===== src/rtl/core_pkg.sv =====
// Shared core types for the load/store unit: operator and FSM state
// encodings, the default bus timeout and a store-detection helper.
package core_pkg;

    localparam int LSU_TIMEOUT_DEFAULT = 16;

    typedef enum logic [2:0] {
        LB  = 3'd0,
        LH  = 3'd1,
        LW  = 3'd2,
        LBU = 3'd3,
        LHU = 3'd4,
        SB  = 3'd5,
        SH  = 3'd6,
        SW  = 3'd7
    } lsu_op_t;

    typedef enum logic [1:0] {
        IDLE      = 2'd0,
        REQ       = 2'd1,
        WAIT_RESP = 2'd2,
        DONE      = 2'd3
    } lsu_state_t;

    function automatic logic is_store(input lsu_op_t op);
        return (op == SB) || (op == SH) || (op == SW);
    endfunction

endpackage


===== src/rtl/lsu_align.sv =====
// Combinational lane logic shared by the store and load paths: byte-enable
// generation, store data replication, misalignment detection, and load lane
// selection with sign/zero extension.
module lsu_align
    import core_pkg::*;
(
    input  lsu_op_t     op,
    input  logic [1:0]  addr_lsb,
    input  logic [31:0] store_data,
    input  logic [31:0] load_raw,
    output logic [3:0]  be,
    output logic [31:0] wdata,
    output logic [31:0] load_data,
    output logic        misaligned
);

    logic [7:0]  lane_byte;
    logic [15:0] lane_half;

    // Access size drives the enables and the alignment check; store data is replicated across lanes
    always_comb begin
        be         = 4'b0000;
        wdata      = 32'h0000_0000;
        misaligned = 1'b0;
        case (op)
            LB, LBU, SB: be = 4'b0001 << addr_lsb;
            LH, LHU, SH: begin
                be         = 4'b0011 << {addr_lsb[1], 1'b0};
                misaligned = addr_lsb[0];
            end
            default: begin
                be         = 4'hF;
                misaligned = |addr_lsb;
            end
        endcase
        case (op)
            SB:      wdata = {4{store_data[7:0]}};
            SH:      wdata = {2{store_data[15:0]}};
            SW:      wdata = store_data;
            default: wdata = 32'h0000_0000;
        endcase
    end

    // Pick the addressed lane out of the returned word and extend it to 32 bits
    always_comb begin
        lane_byte = load_raw[{addr_lsb, 3'b000} +: 8];
        lane_half = load_raw[{addr_lsb[1], 4'b0000} +: 16];
        case (op)
            LB:      load_data = {{24{lane_byte[7]}}, lane_byte};
            LBU:     load_data = {24'h000000, lane_byte};
            LH:      load_data = {{16{lane_half[15]}}, lane_half};
            LHU:     load_data = {16'h0000, lane_half};
            LW:      load_data = load_raw;
            default: load_data = 32'h0000_0000;
        endcase
    end

endmodule


===== src/rtl/lsu_ctrl.sv =====
// Sequential load/store unit: one memory operation at a time, with an
// address-phase request/grant handshake, a response wait for loads,
// misalignment trapping and a bus timeout.
module lsu_ctrl
    import core_pkg::*;
#(
    parameter int ADDR_WIDTH     = 32,
    parameter int TIMEOUT_CYCLES = LSU_TIMEOUT_DEFAULT
) (
    input  logic                  clock,
    input  logic                  reset,
    input  logic                  lsu_en_ip,
    input  lsu_op_t               lsu_operator_ip,
    input  logic                  alu_valid_ip,
    input  logic [ADDR_WIDTH-1:0] mem_addr_ip,
    input  logic [31:0]           store_data_ip,
    output logic                  data_req_op,
    input  logic                  data_gnt_i,
    output logic [ADDR_WIDTH-1:0] data_addr_op,
    output logic                  data_we_op,
    output logic [3:0]            data_be_op,
    output logic [31:0]           data_wdata_op,
    input  logic                  data_rvalid_i,
    input  logic [31:0]           mem_data_ip,
    output logic                  lsu_valid_op,
    output logic [31:0]           load_mem_data_op,
    output logic                  lsu_busy_op,
    output logic                  misaligned_op,
    output logic                  bus_err_op
);

    localparam int CNT_W = $clog2(TIMEOUT_CYCLES);
    localparam logic [CNT_W-1:0] CNT_LAST = CNT_W'(TIMEOUT_CYCLES - 1);

    lsu_state_t            state_q, state_d;
    lsu_op_t               op_q;
    logic [ADDR_WIDTH-1:0] addr_q;
    logic [3:0]            be_q;
    logic [31:0]           wdata_q;
    logic [31:0]           result_q;
    logic                  mis_q;
    logic                  err_q;
    logic [CNT_W-1:0]      cnt_q;

    lsu_op_t               align_op;
    logic [1:0]            align_lsb;
    logic [3:0]            align_be;
    logic [31:0]           align_wdata;
    logic [31:0]           align_load;
    logic                  align_mis;
    logic                  accept;
    logic                  timed_out;

    // While idle the aligner sees the incoming op; afterwards it sees the captured one
    assign align_op  = (state_q == IDLE) ? lsu_operator_ip : op_q;
    assign align_lsb = (state_q == IDLE) ? mem_addr_ip[1:0] : addr_q[1:0];
    assign accept    = lsu_en_ip & alu_valid_ip;
    assign timed_out = (cnt_q == CNT_LAST);

    lsu_align u_align (
        .op         (align_op),
        .addr_lsb   (align_lsb),
        .store_data (store_data_ip),
        .load_raw   (mem_data_ip),
        .be         (align_be),
        .wdata      (align_wdata),
        .load_data  (align_load),
        .misaligned (align_mis)
    );

    // State register
    always_ff @(posedge clock) begin
        if (reset) state_q <= IDLE;
        else       state_q <= state_d;
    end

    // Next-state selection and bus/completion outputs, only driven in the owning state
    always_comb begin
        state_d          = state_q;
        data_req_op      = 1'b0;
        data_addr_op     = '0;
        data_we_op       = 1'b0;
        data_be_op       = 4'b0000;
        data_wdata_op    = 32'h0000_0000;
        lsu_valid_op     = 1'b0;
        load_mem_data_op = 32'h0000_0000;
        misaligned_op    = 1'b0;
        bus_err_op       = 1'b0;
        lsu_busy_op      = (state_q != IDLE);
        case (state_q)
            IDLE: begin
                if (accept) state_d = align_mis ? DONE : REQ;
            end
            REQ: begin
                data_req_op   = 1'b1;
                data_addr_op  = {addr_q[ADDR_WIDTH-1:2], 2'b00};
                data_we_op    = is_store(op_q);
                data_be_op    = be_q;
                data_wdata_op = wdata_q;
                if (data_gnt_i)     state_d = is_store(op_q) ? DONE : WAIT_RESP;
                else if (timed_out) state_d = DONE;
            end
            WAIT_RESP: begin
                if (data_rvalid_i || timed_out) state_d = DONE;
            end
            DONE: begin
                lsu_valid_op     = 1'b1;
                load_mem_data_op = result_q;
                misaligned_op    = mis_q;
                bus_err_op       = err_q;
                state_d          = IDLE;
            end
            default: state_d = IDLE;
        endcase
    end

    // Capture the operation on accept, run the timeout counter and record the completion status
    always_ff @(posedge clock) begin
        if (reset) begin
            op_q     <= LB;
            addr_q   <= '0;
            be_q     <= 4'b0000;
            wdata_q  <= 32'h0000_0000;
            result_q <= 32'h0000_0000;
            mis_q    <= 1'b0;
            err_q    <= 1'b0;
            cnt_q    <= '0;
        end else begin
            case (state_q)
                IDLE: begin
                    if (accept) begin
                        op_q     <= lsu_operator_ip;
                        addr_q   <= mem_addr_ip;
                        be_q     <= align_be;
                        wdata_q  <= align_wdata;
                        mis_q    <= align_mis;
                        err_q    <= 1'b0;
                        result_q <= 32'h0000_0000;
                        cnt_q    <= '0;
                    end
                end
                REQ: begin
                    if (data_gnt_i) begin
                        cnt_q <= '0;
                    end else begin
                        cnt_q <= cnt_q + CNT_W'(1);
                        if (timed_out) err_q <= 1'b1;
                    end
                end
                WAIT_RESP: begin
                    if (data_rvalid_i) begin
                        result_q <= align_load;
                    end else begin
                        cnt_q <= cnt_q + CNT_W'(1);
                        if (timed_out) err_q <= 1'b1;
                    end
                end
                default: ;
            endcase
        end
    end

endmodule


===== config.mk =====
export PLATFORM = ihp-sg13g2
export DESIGN_NAME = lsu_ctrl
export DESIGN_NICKNAME = d
export VERILOG_FILES = /design/src/rtl/core_pkg.sv /design/src/rtl/lsu_align.sv /design/src/rtl/lsu_ctrl.sv
export SDC_FILE = /design/constraint.sdc
export NUM_CORES = 1
export LEC_CHECK = 0
export ABC_AREA = 1
export BUFFER_PORTS_ARGS = -buffer_cell sg13g2_buf_2
export CAP_MARGIN = 20
export CORE_MARGIN = 20
export CORE_UTILIZATION = 35
export CTS_BUF_LIST = sg13g2_buf_16
export DETAILED_ROUTE_END_ITERATION = 12
export MAX_ROUTING_LAYER = Metal4
export SYNTH_ARGS = -nofsm -noshare
export SYNTH_HDL_FRONTEND = slang
export SYNTH_SLANG_ARGS = --single-unit

===== constraint.sdc =====
create_clock -name clock -period 1.7 [get_ports clock]
set_input_delay 0.17 -clock clock [delete_from_list [all_inputs] [get_ports clock]]
set_output_delay 0.17 -clock clock [all_outputs]
set_load 0.02 [all_outputs]

==> qor.csv <==
stage,metric,value,unit
routing,drtIter0Drc,304,
finish,drive_gt1_share,27.5,%
yosys,yosys.area.top_type_share,46.1,%
power_and_ir_drop,power,9.05,mW
power_and_ir_drop,seqPwrFrac,44.3,%
timing,fin_ws,152,ps
grt,busiest_layer,Metal2,
timing,max_freq,0.646,GHz
place,dp_slack,17.0,ps
cts,cts_sinks,111,
grt,grt_first_pass_wirelength,45.1,mm
worst_hold_path,hold_class,primary input to register,
timing,tns,0,ps
die,rows,47,
die,dieArea,50000,um^2
yosys,avgSynthCellArea,14.5,um^2
cts,cts_tree,built,
die,tapCellCount,0,
yosys,synth_area_leaders,"dfrbpq_1 46%, nand2_1 9.8%, nor2_1 4.5%",
yosys,yosysMostFrequentCell,nand2_1,
critical_path,cp_data_required_time,1780,ps
critical_path,slowest_stage,dfrbpq_1,
timing,rsz0062_at_grt,no,
grt,grt_use_total,10.9,%
yosys,ys_ff_latch,111,
place,dp_cells,1165,
cts,cts_root_buf,buf_16,
grt,grt_antenna_before_repair,0,
critical_path,startpoint_type,register,
yosys,yosysSeqAreaShare,46.1,%
finish,instances_no_fill,1191,
place,place_congestion,0.727,
critical_path,critPathMostFrequentCell,nand2_2,
critical_path,path_cells,buf_1 -> inv_1 -> nand2_2 -> nand2_1 -> nand2_2 -> inv_1 -> nand3_1 -> buf_1 -> nand2_2 -> buf_2 -> a22oi_1 -> a21o_1 -> a21oi_2,
yosys,syn_inst,814,
die,start_util,36.2,%
routing,via_count,6223,
outcome,outcome,"finished, violations left",
yosys,netlist_area,11800,um^2
timing,drv_fanout,1,
power_and_ir_drop,power_switching,2.62,mW
critical_path,worst-r2r-cell-count,13,
timing,finalMaxSlewViolations,0,
routing,remaining_drc_errors,0,
place,place_area,14400,um^2
worst_hold_path,whs_path_depth,3,
routing,first_pass_iters,4,
yosys,synth_area_leader_cell,dfrbpq_1,
finish,antenna_cells,0,
cts,clock_latency,220,ps
power_and_ir_drop,p_sw_share,29.0,%
cts,clockBufferDepth,2,
outcome,violations,max-fanout violations,
critical_path,crit_arrival,1630,ps
finish,num-nets-final,1297,
timing,timing.slew.headroom,88.7,%
place,dp_hpwl,24.8,mm
power_and_ir_drop,ir_drop,24.8,mV
cts,numCtsBuffers,17,
routing,ant_nets,0,
die,pin_count,211,
flow_run,max_cap_violations,0,
grt,use_metal4,0,%
grt,overflow,0,
critical_path,max_stage_delay,180,ps
power_and_ir_drop,power_density,591,nW/um^2
grt,use_metal2,19.7,%
timing,holdWs,116,ps
timing,finalSetupViolations,0,
timing,finalCriticalPeriod,1550,ps
routing,routed_wl,30.0,mm
die,design.core.area,32600,um^2
power_and_ir_drop,intPower,6.43,mW
critical_path,path_depth,13,
finish,final_core_util,47.0,%
routing,avgRoutedWirePerCell,25.2,um
grt,use_metal3,12.6,%
cts,ctsHoldBuffers,0,
place,io_buffers,208,
timing,post-route-period-util,91.1,%
critical_path,path_max_fanout,6,
power_and_ir_drop,p_comb_share,31.4,%
die,die_y,224,um
timing,worstMarginPinSlew,283,ps
yosys,ys.flop_type,dfrbpq_1,
yosys,netlist_top_cells_count,"159 x nand2_1, 111 x dfrbpq_1, 86 x inv_1",
timing,finClkSkew,6.94,ps
critical_path,critPathCaptureType,register,
die,die_width,224,um
yosys,synth_warnings,1,
finish,final_area,15300,um^2
cts,cts.htree.levels,4,
grt,grt_start_max_net_pins,17,
critical_path,crit_family,buffers and inverters,
power_and_ir_drop,leakage,1140,nW
cts,cts.reportedPaths.clkPinSlew,30,ps
routing,viasPerCell,5.23,
timing,hold_viol,0,
finish,area_delta_synth_final,29.9,%
power_and_ir_drop,p_clk_share,24.3,%
yosys,yosysUniqueCellTypes,32,
critical_path,critical_path_class,register to register,
grt,grt_pass1_vias,6550,
critical_path,path_buf_inv,5,
==> final timing paths <==
check                      start           end  slack, ps
setup reg to reg      state_q[1]  result_q[12]        150
setup / recovery      state_q[1]  result_q[12]        150
hold reg to reg            err_q         err_q        290
hold / removal    mem_addr_ip[9]     addr_q[9]        120
==> layer usage <==
| metal | wire length [um] | up-vias | part of all wire, % |
|---|---|---|---|
| Metal1 | - | 3346 | - |
| Metal2 | 15900 | 2773 | 53 |
| Metal3 | 13400 | 104 | 45 |
| Metal4 | 730 | 0 | 2.4 |
| Metal5 | 0 | - | 0 |
==> final cells by class <==
class	instances	area, um^2
flip-flops and latches	111	5440
fillers	2048	17300
tie cells	113	820
clock inverters	1	5.44
inverters	94	535
repair buffers	305	2670
clock buffers	17	771
multi-input cells	550	5090
==> cells by family (layout without fill, tap and decap cells) <==
kind of cell           Yosys count  in the layout  share of synthesized area [%]
and+or+nand+nor                374            374                           26.3
DFF                            111            111                           46.1
muxes                            9              9                           1.40
other                            2            113                          0.123
buffers and inverters          151            417                           10.7
AOI/OAI and AO/OA              167            167                           15.3
==> repair_timing <==
item	in CTS	in global routing
setup endpoints to repair	7	38
resized for setup	0	7
pin swaps	1	2
hold endpoints to repair	0	0
setup buffers	2	6
==> placed cells by master, fill, tap and decap left out <==
cell type	instances
nor3_2	1
inv_4	2
tiehi	111
nand2_2	21
nand2b_1	9
mux2_2	1
dfrbpq_1	111
nor2_1	72
buf_1	78
nor2b_2	15
a221oi_1	23
o21ai_1	52
nor2b_1	40
nor3_1	7
nand3_1	34
nor2_2	14
tielo	2
a21oi_1	47
buf_2	221
a21o_1	6
a22oi_1	18
inv_2	7
buf_4	5
buf_16	17
buf_8	1
inv_1	86
and2_1	1
a21oi_2	21
mux2_1	8
nand2_1	158
nand2b_2	2
==> sequential cells by signal (all words and copies together) (netlist names) <==
| signal | flops |
|---|---|
| addr_q | 32 |
| be_q | 4 |
| cnt_q | 4 |
| err_q | 1 |
| mis_q | 1 |
| op_q | 3 |
| result_q | 32 |
| state_q | 2 |
| wdata_q | 32 |
==> power by group through the flow <==
stage                     registers [mW]  clock network (mW)  logic [mW]
after floorplan                     4.02                   0        2.17
after global placement              4.03                   0        2.69
after CTS                           4.01                2.25        2.75
after global routing                4.02                2.34        3.16
final                               4.00                2.20        2.84
after detailed placement            4.04                   0        2.71
==> tightest hold or removal path, stage by stage <==
cell	delay [ps]
buf_2	60
nand2_1	40
o21ai_1	40
No activity file was read; power rests on OpenSTA's default activity.
